--- src/rtl/ssd_scan_driver_if.sv ---
// ssd_scan_driver_if: bus between the ALU result source and the seven-segment scan driver.
//   Value [8:0] : result to display, {Cout,Sum}
//   Mode        : 0 = decimal, 1 = hex
//   SSD   [7:0] : active-low segments, SSD[7] = dp, SSD[6:0] = g..a
//   An    [3:0] : active-low one-hot digit enables, An[0] = rightmost digit
//   Valid       : one-cycle pulse when a new conversion is committed
interface ssd_scan_driver_if;
    logic [8:0] Value;
    logic       Mode;
    logic [7:0] SSD;
    logic [3:0] An;
    logic       Valid;
    modport master (output Value, Mode, input SSD, An, Valid);
    modport slave  (input Value, Mode, output SSD, An, Valid);
endinterface

--- src/rtl/ssd_scan_driver.sv ---
// ssd_scan_driver: converts the 9-bit ALU result to decimal/hex digits and scans a 4-digit display.
//   Clk   : system clock, rising edge
//   Rst_n : synchronous active-low reset
//   bus   : slave side of ssd_scan_driver_if (Value/Mode in, SSD/An/Valid out)
module ssd_scan_driver #(
    parameter int REFRESH_DIV = 50000,
    parameter bit BLANK_LZ    = 1'b1
) (
    input  logic             Clk,
    input  logic             Rst_n,
    ssd_scan_driver_if.slave bus
);
    localparam int PW = (REFRESH_DIV > 2) ? $clog2(REFRESH_DIV) : 1;
    localparam logic [6:0] BLANK = 7'h7F;
    localparam logic [6:0] LET_D = 7'h21;
    localparam logic [6:0] LET_H = 7'h09;

    typedef enum logic [1:0] {LOAD, SHIFT, COMMIT} state_t;

    function automatic logic [6:0] seg(input logic [3:0] n);
        case (n)
            4'h0: seg = 7'h40;
            4'h1: seg = 7'h79;
            4'h2: seg = 7'h24;
            4'h3: seg = 7'h30;
            4'h4: seg = 7'h19;
            4'h5: seg = 7'h12;
            4'h6: seg = 7'h02;
            4'h7: seg = 7'h78;
            4'h8: seg = 7'h00;
            4'h9: seg = 7'h10;
            4'hA: seg = 7'h08;
            4'hB: seg = 7'h03;
            4'hC: seg = 7'h46;
            4'hD: seg = 7'h21;
            4'hE: seg = 7'h06;
            default: seg = 7'h0E;
        endcase
    endfunction

    state_t          state;
    logic [8:0]      shadow;
    logic            mode_s;
    logic [8:0]      bin;
    logic [11:0]     bcd;
    logic [3:0]      bitcnt;
    logic [3:0][6:0] dig;
    logic [PW-1:0]   pre;
    logic [1:0]      idx;

    logic [11:0]     bcd_adj;
    logic [3:0]      n0, n1, n2;
    logic            b1, b2;
    logic            commit;
    logic            wrap;
    logic [1:0]      idx_n;
    logic [3:0][6:0] dn;

    // Double-dabble correction: bump any BCD nibble >= 5 before the shift.
    always_comb begin
        bcd_adj = bcd;
        for (int i = 0; i < 3; i++)
            bcd_adj[4*i +: 4] = bcd[4*i +: 4] + ((bcd[4*i +: 4] >= 4'd5) ? 4'd3 : 4'd0);
    end

    assign n0     = mode_s ? shadow[3:0] : bcd[3:0];
    assign n1     = mode_s ? shadow[7:4] : bcd[7:4];
    assign n2     = mode_s ? {3'b000, shadow[8]} : bcd[11:8];
    assign b2     = BLANK_LZ && (n2 == 4'd0);
    assign b1     = b2 && (n1 == 4'd0);
    assign commit = (state == COMMIT);
    assign wrap   = (pre == PW'(REFRESH_DIV - 1));
    assign idx_n  = wrap ? idx + 2'd1 : idx;

    // Next digit contents, so a commit landing on a scan advance is shown immediately.
    always_comb begin
        dn = dig;
        if (commit) begin
            dn[0] = seg(n0);
            dn[1] = b1 ? BLANK : seg(n1);
            dn[2] = b2 ? BLANK : seg(n2);
            dn[3] = mode_s ? LET_H : LET_D;
        end
    end

    always_ff @(posedge Clk) begin
        if (!Rst_n) begin
            state     <= LOAD;
            shadow    <= '0;
            mode_s    <= 1'b0;
            bin       <= '0;
            bcd       <= '0;
            bitcnt    <= '0;
            dig       <= {4{BLANK}};
            pre       <= '0;
            idx       <= '0;
            bus.SSD   <= 8'hFF;
            bus.An    <= 4'hF;
            bus.Valid <= 1'b0;
        end else begin
            bus.Valid <= commit;
            dig       <= dn;
            pre       <= wrap ? '0 : pre + 1'b1;
            idx       <= idx_n;
            bus.An    <= ~(4'b0001 << idx_n);
            bus.SSD   <= {1'b1, dn[idx_n]};
            case (state)
                LOAD: begin
                    shadow <= bus.Value;
                    mode_s <= bus.Mode;
                    bin    <= bus.Value;
                    bcd    <= '0;
                    bitcnt <= '0;
                    state  <= SHIFT;
                end
                SHIFT: begin
                    {bcd, bin} <= {bcd_adj[10:0], bin, 1'b0};
                    bitcnt     <= bitcnt + 4'd1;
                    state      <= (bitcnt == 4'd8) ? COMMIT : SHIFT;
                end
                COMMIT:  state <= LOAD;
                default: state <= LOAD;
            endcase
        end
    end
endmodule

--- src/flat_wrapper.sv ---
// flat-port wrapper written by rule: the top's interface ports become plain ports
module ssd_scan_driver_flat 
#(
    parameter int REFRESH_DIV = 50000,
    parameter bit BLANK_LZ    = 1'b1
)
  (Clk, Rst_n, bus_Value, bus_Mode, bus_SSD, bus_An, bus_Valid);
  ssd_scan_driver_if bus_i ();
  input  logic Clk;
  input  logic Rst_n;
  input wire logic [$bits(bus_i.Value)-1:0] bus_Value;
  input wire logic [$bits(bus_i.Mode)-1:0] bus_Mode;
  output wire logic [$bits(bus_i.SSD)-1:0] bus_SSD;
  output wire logic [$bits(bus_i.An)-1:0] bus_An;
  output wire logic [$bits(bus_i.Valid)-1:0] bus_Valid;
  assign bus_i.Value = bus_Value;
  assign bus_i.Mode = bus_Mode;
  assign bus_SSD = bus_i.SSD;
  assign bus_An = bus_i.An;
  assign bus_Valid = bus_i.Valid;
  ssd_scan_driver #(.REFRESH_DIV(REFRESH_DIV), .BLANK_LZ(BLANK_LZ)) u_core (.Clk(Clk), .Rst_n(Rst_n), .bus(bus_i));
endmodule
--- config.mk ---
export PLATFORM = asap7
export DESIGN_NAME = ssd_scan_driver_flat
export DESIGN_NICKNAME = d
export VERILOG_FILES = /design/src/rtl/ssd_scan_driver_if.sv /design/src/rtl/ssd_scan_driver.sv /design/src/flat_wrapper.sv
export SDC_FILE = /design/constraint.sdc
export NUM_CORES = 1
export LEC_CHECK = 0
export ABC_CLOCK_PERIOD_IN_PS = 700
export BUFFER_PORTS_ARGS = -buffer_cell BUFx2_ASAP7_75t_R
export CAP_MARGIN = 20
export CORE_MARGIN = 1
export CORE_UTILIZATION = 65
export CORNER = TC
export CTS_BUF_LIST = BUFx16f_ASAP7_75t_R
export CTS_CLUSTER_DIAMETER = 40
export CTS_CLUSTER_SIZE = 14
export DETAILED_ROUTE_END_ITERATION = 6
export PLACE_DENSITY = 0.85
export SLEW_MARGIN = 5
export SYNTH_ARGS = -nofsm -noshare
export SYNTH_HDL_FRONTEND = slang
export SYNTH_SLANG_ARGS = --single-unit
--- constraint.sdc ---
# times in ps, capacitances in fF
create_clock -name Clk -period 700 [get_ports Clk]
set_input_delay 0 -clock Clk [delete_from_list [all_inputs] [get_ports Clk]]
set_output_delay 0 -clock Clk [all_outputs]
set_load 10 [all_outputs]
==> flow_metrics.tcl, run 1 <==
set metrics [dict create \
    status "finished, final reports clean" \
    ant_nets 0 \
    worstHoldStart "bus_Value[0]" \
    synth_flop_cell "DFFHQNx1" \
    dp_hpwl_um 869 \
    syn_area_per_cell_um2 0.129 \
    power_frac_comb_pct 8.8 \
    cts_tree "built" \
    design.die.area_um2 157 \
    skew_ps 4.96 \
    crit_top_cell "NAND2x1" \
    synth_top_cells_by_count "DFFHQNx1, NAND2x1, AO21x1, INVx1, BUFx2" \
    numCtsBuffers 9 \
    m2Wirelength_um 465 \
    wl_m4_um 96 \
    synth_nets 573 \
    synth_top_cell_by_area "DFFHQNx1" \
    die_w_um 12.5 \
    synthDominantCellAreaShare_pct 38.3 \
    grt_max_degree 53 \
    cts_buffer_depth 2 \
    cellPowerDensity_nw_per_um2 4580 \
    switchingPower_mw 0.0837 \
    ys_seq_elements 95 \
    arrival_ps 533 \
    hold_viol_final 0 \
    ys_seq_area_share_pct 38.3 \
    vias 5008 \
    drive_above_1_share_pct 28.1 \
    grt_pass1_wl_um 2080 \
    slew_violations 0 \
    rsz0062_at_grt "no" \
    die_h_um 12.5 \
    period_share_pct 70.0 \
    worstPathCellList "INVx1 > NAND2x1 > AO32x1 > NAND2x1 > OR2x2 > OA211x2 > AO21x1" \
    cts_resized 0 \
    cp_num_buf_inv 1 \
    routedWlPerCell_um 1.94 \
    p_seq_share_pct 47.8 \
    path_delay_family "simple AND/OR/NAND/NOR gates" \
    setup_viol 0 \
    crit_start "u_core.state[1]" \
    synthArstFlopShare_pct 0 \
    rows 38 \
    synth_area_um2 72.3 \
    drc 0 \
    cp-end-kind "flop" \
    cts_setup_buffers 0 \
    cts.clk_slew.worst_paths_ps 13 \
    clkPwrFrac_pct 43.4 \
    ys_warn_count 1 \
    grt_overflow_total 0 \
    period_needed_ps 490 \
    clkSinkCount 95 \
    timing.hold.ws_ps 2.06 \
    drt_iter0_markers 208 \
    area_growth_pct 6.82 \
    tns_ps 0 \
    setup.worst_path.start_class "flop" \
    cpPeakStageDelay_ps 124 \
    hp-class "in2reg" \
    io_buffers 23 \
    cap_violations 0 \
    synth_cell_types 35 \
    start_util_pct 67.2 \
    drt-total-wl_um 1250 \
    ys_top_cells_by_area "DFFHQNx1, NAND2x1, OA211x2" \
    crit_path_top_delay_cell "NAND2x1" \
    pin_count 25 \
    grt_pass1_vias 4514 \
    route.m3.wl_um 655 \
    synth.most_common_cell "DFFHQNx1" \
    htree_levels 3 \
    grtUsageTotal_pct 9.78 \
    gp_congestion 0.533 \
    clock-root-buffer "BUFx16f" \
    drt-vias-per-instance 7.76 \
    max-vdd-ir-drop_mv 1.98 \
    intPower_mw 0.270 \
    syn-instance-count 561 \
    layout.nets 576 \
    insertedDiodeCount 0 \
    p_leak_nw 70.6 \
    slew_headroom_pct 36.7 \
    rr_startpoint "u_core.state[1]" \
    insertion_delay_ps 50 \
    tightest_slew_ps 203 \
    path_max_fanout 26 \
    max_freq_mhz 2040 \
    coreArea_um2 107 \
    switching_share_pct 23.7 \
    required_ps 743 \
    first_pass_iters 4 \
    path_class "reg2reg" \
]
## what timing repair did
item,in CTS,in global routing
endpoints found under the setup margin,0,0
endpoints found under the hold margin,19,0
hold buffers,10,0
## cells in the final DEF (no fill, tap or decap), types with 13 or more instances in the layout
| cell type | n |
|---|---|
| AND2x2 | 20 |
| AND3x1 | 26 |
| AO21x1 | 43 |
| AOI21x1 | 15 |
| BUFx2 | 33 |
| DFFHQNx1 | 95 |
| INVx1 | 46 |
| NAND2x1 | 69 |
| OA211x2 | 35 |
| OA21x2 | 21 |
| OR2x2 | 13 |
| OR3x1 | 32 |
## path summary, 6_finish.rpt
check	endpoint	slack, ps	cells past startpoint
hold / removal	u_core.shadow[0]	2	3
setup reg to reg	u_core.bus.SSD[6]	210	7
setup / recovery	u_core.bus.SSD[6]	210	7
hold reg to reg	u_core.dig[23]	51	1
## layer usage
metal	part of all wire, %	track usage, %
M6	0	0
M4	7.7	2.65
M2	37	21.7
M5	2.8	3.07
M7	0	0
M3	52	20.1
## sequential cells by signal (all words and copies together) (netlist names), 2 cells and up
register        cells
u_core.bin          9
u_core.bitcnt       4
u_core.idx          2
u_core.dig         28
u_core.shadow       9
u_core.bus.SSD      7
u_core.state        2
u_core.pre         16
u_core.bus.An       4
u_core.bcd         12
## tightest hold or removal path, stage by stage
cell	delay (ps)
BUFx2	15
BUFx2	18
OA211x2	30
## stage by stage
stage / util [%] / worst slack [ps] / cell area (um2) / total power, mW / std cells
after global routing: 71.8 / 190 / 77.2 / 0.361 / 645
after detailed placement: 68.1 / 226 / 73.2 / 0.202 / 619
final: 71.8 / 210 / 77.2 / 0.353 / 645
after floorplan: - / 358 / 72.3 / 0.200 / 561
after global placement: 68.1 / 233 / 73.2 / 0.202 / 619
after CTS: 71.8 / 218 / 77.2 / 0.354 / 645
## power by group through the flow
stage / sequential (mW) / clock, mW / combinational [mW]
6_report: 0.169 / 0.154 / 0.0311
5_1_grt: 0.169 / 0.160 / 0.0323
4_1_cts: 0.169 / 0.154 / 0.0308
3_5_place_dp: 0.173 / 0 / 0.0297
3_3_place_gp: 0.173 / 0 / 0.0293
2_1_floorplan: 0.171 / 0 / 0.0289
## cells by family (layout without fill, tap and decap cells)
kind of cell | count (synthesis) | in the layout | share of synthesized area [%]
simple gates | 198 | 198 | 24.7
compound gates | 164 | 164 | 26.1
flops | 95 | 95 | 38.3
buf+inv | 86 | 94 | 6.98
xor+xnor | 16 | 16 | 3.57
fa+ha+maj | 1 | 1 | 0.182
other cells | 1 | 1 | 0.0605
## layout make-up
cell class | instances | area (um2)
inverter | 43 | 1.88
sequential | 95 | 27.7
tie | 1 | 0.0437
timing repair buffer | 35 | 2.58
multi-input combinational | 379 | 39.5
tap | 76 | 2.22
clock inverter | 7 | 0.408
clock buffer | 9 | 2.89
fill | 534 | 30.3
Note: power is estimated with default switching activity, not from simulation.
==> inputs of run 2 (changes only) <==
--- a/config.mk
+++ b/config.mk
@@ -5,17 +5,17 @@
 export SDC_FILE = /design/constraint.sdc
 export NUM_CORES = 1
 export LEC_CHECK = 0
-export ABC_CLOCK_PERIOD_IN_PS = 700
+export ABC_CLOCK_PERIOD_IN_PS = 475
 export BUFFER_PORTS_ARGS = -buffer_cell BUFx2_ASAP7_75t_R
 export CAP_MARGIN = 20
 export CORE_MARGIN = 1
-export CORE_UTILIZATION = 65
+export CORE_UTILIZATION = 62
 export CORNER = TC
 export CTS_BUF_LIST = BUFx16f_ASAP7_75t_R
 export CTS_CLUSTER_DIAMETER = 40
 export CTS_CLUSTER_SIZE = 14
 export DETAILED_ROUTE_END_ITERATION = 6
-export PLACE_DENSITY = 0.85
+export PLACE_DENSITY = 0.81
 export SLEW_MARGIN = 5
 export SYNTH_ARGS = -nofsm -noshare
 export SYNTH_HDL_FRONTEND = slang
==> constraint.sdc (replaced) <==
# times in ps, capacitances in fF
create_clock -name Clk -period 475 [get_ports Clk]
set_input_delay 0 -clock Clk [delete_from_list [all_inputs] [get_ports Clk]]
set_output_delay 0 -clock Clk [all_outputs]
set_load 10 [all_outputs]
==> run 2 against run 1 <==
Compared with the run above: via count decreased by 0.64%; largest power group unchanged; critical endpoint is now u_core.bus.SSD[5]; critical path type unchanged; sequential share of layout area is 0.12 points lower; cell area rose by 0.34%; combinational power rose by 54%; critical path depth unchanged; clock skew shrank 0.48 ps; register-to-register slack worse by 130 ps; cell count is 0.62% higher.
==> flow_metrics.tcl, run 2 (synthesis results as in run 1) <==
set metrics [dict create \
    intPower_mw 0.396 \
    grtUsageTotal_pct 9.74 \
    cap_violations 0 \
    final_cell_mix "DFFHQNx1, NAND2x1, INVx1" \
    hold_path_depth 3 \
    die_w_um 12.8 \
    path_class "reg2reg" \
    hold_viol_final 0 \
    drt-vias-per-instance 7.67 \
    htree_levels 3 \
    max_freq_mhz 2530 \
    dpl_cell_area_um2 73.6 \
    vias 4976 \
    cts_tree "built" \
    rrSetupSlack_ps 80 \
    setup_viol 0 \
    layout.nets 580 \
    insertion_delay_ps 48 \
    dp_slack_ps 86.8 \
    clkPwrFrac_pct 42.8 \
    grt_util_m4_pct 1.82 \
    hp-class "in2reg" \
    drt-total-wl_um 1280 \
    min_to "u_core.mode_s" \
    cpPeakStageDelay_ps 82 \
    ant_nets 0 \
    timing.hold.ws_ps 3.10 \
    grt_overflow_total 0 \
    tns_ps 0 \
    cts_setup_buffers 0 \
    max-vdd-ir-drop_mv 4.53 \
    gr-usage-m3_pct 19.3 \
    setup.worst_path.start_class "flop" \
    start_util_pct 63.9 \
    finalNonFillerCells 649 \
    switching_share_pct 23.2 \
    layout_setup_ws_ps 80.3 \
    dp.cells 625 \
    numCtsBuffers 9 \
    grtUsagem2_pct 23.2 \
    arrival_ps 428 \
    drt_iter0_markers 172 \
    p_leak_nw 71.2 \
    drc 0 \
    fillers 563 \
    slew_violations 0 \
    grt_busiest_layer "M2" \
    worstPathCellList "INVx1 > AOI21x1 > OR4x1 > OA21x2 > AO32x1 > OA222x2 > NAND2x1" \
    cellPowerDensity_nw_per_um2 6660 \
    largest_register_ffs 28 \
    slew_headroom_pct 41.1 \
    die_h_um 12.8 \
    period_needed_ps 395 \
    area_growth_pct 7.18 \
    skew_ps 4.48 \
    io_buffers 23 \
    postCtsHoldBufs 10 \
    crit_path_top_delay_cell "INVx1" \
    status "finished, final reports clean" \
    design.die.area_um2 164 \
    grt_pass1_wl_um 2100 \
    final_area_um2 77.5 \
    power_frac_comb_pct 9.3 \
    cts.clk_slew.worst_paths_ps 11 \
    clkSinkCount 95 \
    rr_startpoint "u_core.mode_s" \
    final_common_cell "DFFHQNx1" \
    worstHoldStart "bus_Mode" \
    p_seq_share_pct 47.9 \
    coreArea_um2 113 \
    rows 39 \
    reg2reg_to "u_core.bus.SSD[5]" \
    dp_hpwl_um 910 \
    cts_resized 0 \
    switchingPower_mw 0.119 \
    reg2reg_depth 7 \
    reg.largest.list "u_core.dig x28, u_core.pre x16, u_core.bcd x12" \
    path_max_fanout 20 \
    grt_max_degree 31 \
    routedWlPerCell_um 1.98 \
    largest-register "u_core.dig" \
    pin_count 25 \
    gp_congestion 0.538 \
    clock-root-buffer "BUFx16f" \
    tightest_slew_ps 189 \
    cp-end-kind "flop" \
    grt_pass1_vias 4394 \
    insertedDiodeCount 0 \
    rsz0062_at_grt "no" \
    cts_buffer_depth 2 \
    period_share_pct 83.1 \
    required_ps 509 \
    drive_above_1_share_pct 28.4 \
    first_pass_iters 4 \
]
[run 2: worst max-delay path, delay by kind of cell, from the launching register on]
family / cells / cell delay (ps)
compound gates: 4 / 177
buf+inv: 1 / 82
flops: 1 / 52
simple gates: 2 / 65
[run 2: per-layer routing]
metal  share of wire (%)  routed length (um)
M3                    51                 653
M5                   2.6                  34
M2                    39                 498
M4                   7.6                  98
M6                     0                   0
M7                     0                   0
[run 2: worst max-delay path by stage]
stage	from	end
global placement	u_core.mode_s	u_core.bus.SSD[5]
CTS	u_core.mode_s	u_core.bus.SSD[5]
floorplan	u_core.pre[3]	u_core.pre[15]
detailed placement	u_core.mode_s	u_core.bus.SSD[5]
global route	u_core.mode_s	u_core.bus.SSD[5]
finish	u_core.mode_s	u_core.bus.SSD[5]
[run 2: cell type report]
class	count	area [um2]	share of cell area (%)
Multi-Input combinational cell	379	39.5	51.0
Sequential cell	95	27.7	35.8
Timing Repair Buffer	39	2.93	3.78
Clock buffer	9	2.89	3.73
Tap cell	78	2.27	2.94
Inverter	43	1.88	2.43
Clock inverter	5	0.262	0.339
Tie cell	1	0.0437	0.0565
[run 2: power by group through the flow]
stage	clock network (mW)	registers (mW)	logic [mW]
after floorplan	0	0.252	0.0426
after global placement	0	0.253	0.0451
after detailed placement	0	0.253	0.0459
after CTS	0.222	0.247	0.0475
after global routing	0.229	0.247	0.0498
final	0.221	0.247	0.0478
[run 2: metrics by stage]
stage / util [%] / power [mW]
floorplan: - / 0.295
global route: 68.5 / 0.526
detailed placement: 65.0 / 0.299
CTS: 68.5 / 0.517
finish: 68.5 / 0.516
global placement: 65.0 / 0.298
==> inputs of run 3 (changes only) <==
--- a/config.mk
+++ b/config.mk
@@ -5,7 +5,8 @@
 export SDC_FILE = /design/constraint.sdc
 export NUM_CORES = 1
 export LEC_CHECK = 0
-export ABC_CLOCK_PERIOD_IN_PS = 475
+export ABC_AREA = 1
+export ABC_CLOCK_PERIOD_IN_PS = 370
 export BUFFER_PORTS_ARGS = -buffer_cell BUFx2_ASAP7_75t_R
 export CAP_MARGIN = 20
 export CORE_MARGIN = 1
==> constraint.sdc (replaced) <==
# times in ps, capacitances in fF
create_clock -name Clk -period 370 [get_ports Clk]
set_input_delay 0 -clock Clk [delete_from_list [all_inputs] [get_ports Clk]]
set_output_delay 0 -clock Clk [all_outputs]
set_load 10 [all_outputs]
==> run 3 against run 2 <==
Compared with the run above: worst hold slack improved by 1.4 ps; register-to-register slack got worse by 40 ps; critical path depth rose by 2; sequential power rose by 28%; sequential share of layout area fell by 3.9 points; combinational power rose by 42%; wire length rose by 2.5%; power rose by 32%; highest routed layer unchanged.
==> flow_metrics.tcl, run 3 <==
set metrics [dict create \
    grtUsageTotal_pct 9.53 \
    die_w_um 13.4 \
    grt_pass1_wl_um 2250 \
    fillers 644 \
    skew_ps 4.63 \
    required_ps 410 \
    cts_resized 0 \
    drt_iter0_markers 99 \
    syn_area_per_cell_um2 0.122 \
    grt_overflow_total 0 \
    drc 0 \
    start_util_pct 64.0 \
    rsz0062_at_grt "no" \
    pin_count 25 \
    routedWlPerCell_um 1.70 \
    slew_headroom_pct 62.0 \
    synth_top_cells_by_count "NAND2x1, DFFHQNx1, INVx1" \
    cp-end-kind "flop" \
    gp_congestion 0.557 \
    dpl_cell_area_um2 82.8 \
    synth_flop_cell "DFFHQNx1" \
    first_pass_iters 4 \
    max-vdd-ir-drop_mv 3.48 \
    max_freq_mhz 3030 \
    synth.most_common_cell "NAND2x1" \
    tightest_slew_ps 122 \
    rrSetupSlack_ps 40 \
    synthSimpleGateAreaFrac_pct 31.2 \
    drive_above_1_share_pct 19.9 \
    synthXorXnorAreaFrac_pct 1.22 \
    largest-register "u_core.dig" \
    reg2reg_depth 9 \
    design.die.area_um2 179 \
    cts_setup_buffers 0 \
    tns_ps 0 \
    dp_hpwl_um 1010 \
    slew_violations 0 \
    synth_area_um2 80.4 \
    synth_nets 672 \
    synth_comb_area_leader "simple AND/OR/NAND/NOR gates" \
    ys_warn_count 1 \
    cap_violations 0 \
    synthArstFlopShare_pct 0 \
    synth_top_cell_by_area "DFFHQNx1" \
    cts_buffer_depth 2 \
    ant_nets 0 \
    setup.worst_path.start_class "flop" \
    numCtsBuffers 9 \
    rows 41 \
    final_cell_mix "NAND2x1, DFFHQNx1, INVx1" \
    period_share_pct 89.1 \
    multiInputGateArea_um2 45.5 \
    arrival_ps 370 \
    grt_max_degree 37 \
    synth_cell_types 39 \
    synth_compound_area_share_pct 24.2 \
    cellPowerDensity_nw_per_um2 7850 \
    rr_startpoint "u_core.pre[0]" \
    status "finished, final reports clean" \
    path_class "reg2reg" \
    area_growth_pct 8.13 \
    insertion_delay_ps 49 \
    ys_seq_elements 95 \
    ys_top_cells_by_area "DFFHQNx1, NAND2x1, OAI21x1" \
    synth_adder_area_share_pct 0 \
    io_buffers 23 \
    path_max_fanout 11 \
    reg2reg_to "u_core.bus.SSD[1]" \
    insertedDiodeCount 0 \
    hold_viol_final 0 \
    final_area_um2 86.9 \
    drt-vias-per-instance 6.79 \
    setup_viol 0 \
    layout.nets 701 \
    p_leak_nw 81.1 \
    vias 5271 \
    crit_start "u_core.pre[0]" \
    drt-total-wl_um 1320 \
    largest_register_ffs 28 \
    clkSinkCount 95 \
    die_h_um 13.4 \
    clock-root-buffer "BUFx16f" \
    coreArea_um2 126 \
    final_common_cell "NAND2x1" \
    htree_levels 3 \
    synthDominantCellAreaShare_pct 34.5 \
    seq_area_um2 27.7 \
    cts.clk_slew.worst_paths_ps 13 \
    grt_pass1_vias 4945 \
    syn-instance-count 660 \
    ys_seq_area_share_pct 34.5 \
    hp-class "in2reg" \
    setup.worst_path.end "u_core.bus.SSD[1]" \
    reg.largest.list "u_core.dig x28, u_core.pre x16, u_core.bcd x12" \
    cts_tree "built" \
    period_needed_ps 330 \
]
[run 3: changes by cell type in the layout (fill, tap and decap cells not counted), moves of 8 or more]
cell and change:
NAND2x2 +10, INVx1 +41, OR2x2 -9, AND4x1 -11, OR3x1 -26, AOI21x1 +14
AOI211x1 -9, OAI21x1 +50, OAI22x1 -9, XNOR2x2 -11, AO22x1 +8, OA211x2 -33
NOR2x1 +56, NAND2x1 +31
[run 3: where the power goes]
group / leakage, nW / internal, mW / switching, mW
registers: 20.7 / 0.311 / 0.00340
logic: 55.2 / 0.0239 / 0.0439
clock network: 5.14 / 0.174 / 0.125
total: 81.1 / 0.509 / 0.172
[run 3: logic make-up (layout without fill, tap and decap cells)]
kind of cell | count (synthesis) | count (layout)
and+or+nand+nor | 263 | 263
other | 1 | 1
AOI/OAI and AO/OA | 175 | 175
buffers and inverters | 120 | 154
xor gates and xnor gates | 6 | 6
DFF | 95 | 95
[run 3: per-layer routing]
| metal | share of wire [%] | global-route usage, % | wire length (um) | vias to the layer above |
|---|---|---|---|---|
| M1 | - | - | - | 2190 |
| M2 | 40 | 22.2 | 528 | 2855 |
| M3 | 51 | 19.5 | 669 | 207 |
| M4 | 7.3 | 2.36 | 96 | 19 |
| M5 | 1.7 | 2.24 | 23 | 0 |
| M6 | 0 | 0 | 0 | 0 |
| M7 | 0 | 0 | 0 | - |
[run 3: worst min path at each step]
stage          depth (start not counted)    startpoint               end  slack, ps
2_1_floorplan                          2  bus_Value[0]     u_core.bin[0]         22
3_3_place_gp                           3  bus_Value[0]  u_core.shadow[0]         40
3_5_place_dp                           3  bus_Value[0]  u_core.shadow[0]         40
4_1_cts                                4  bus_Value[0]  u_core.shadow[0]          3
5_1_grt                                4  bus_Value[1]     u_core.bin[1]          4
6_report                               3      bus_Mode     u_core.mode_s          5
[run 3: what timing repair did]
| action | 4_1_cts | 5_1_grt |
|---|---|---|
| hold buffers | 10 | 0 |
| hold endpoints to repair | 17 | 0 |
| endpoints found under the setup margin | 0 | 0 |
[run 3: cell type report]
type	count	area share [%]
tie	1	0.0503
inverter	93	4.92
tap	82	2.75
clock inverter	7	0.587
clock buffer	9	3.32
timing repair buffer	45	4.11
sequential	95	31.9
multi-input combinational	444	52.4
[run 3: critical path: stages, from the launching register on]
cell	delay, ps
DFFHQNx1	69
NOR2x2	29
AND3x4	35
INVx2	19
OAI21x1	21
NAND2x1	62
BUFx3	40
NAND2x1	12
AOI21x1	14
NOR2x1	16
[run 3: stage by stage]
step                      std cells  util, %  setup slack (ps)  power [mW]  hold WS [ps]
after floorplan                 660        -              81.9       0.384          21.7
after global placement          750     65.9              54.8       0.387          39.9
after detailed placement        750     65.9              47.1       0.388          40.5
after CTS                       776     69.2              42.9       0.683          3.26
after global routing            776     69.2              27.4       0.695          4.12
final                           776     69.2              40.4       0.682          4.55
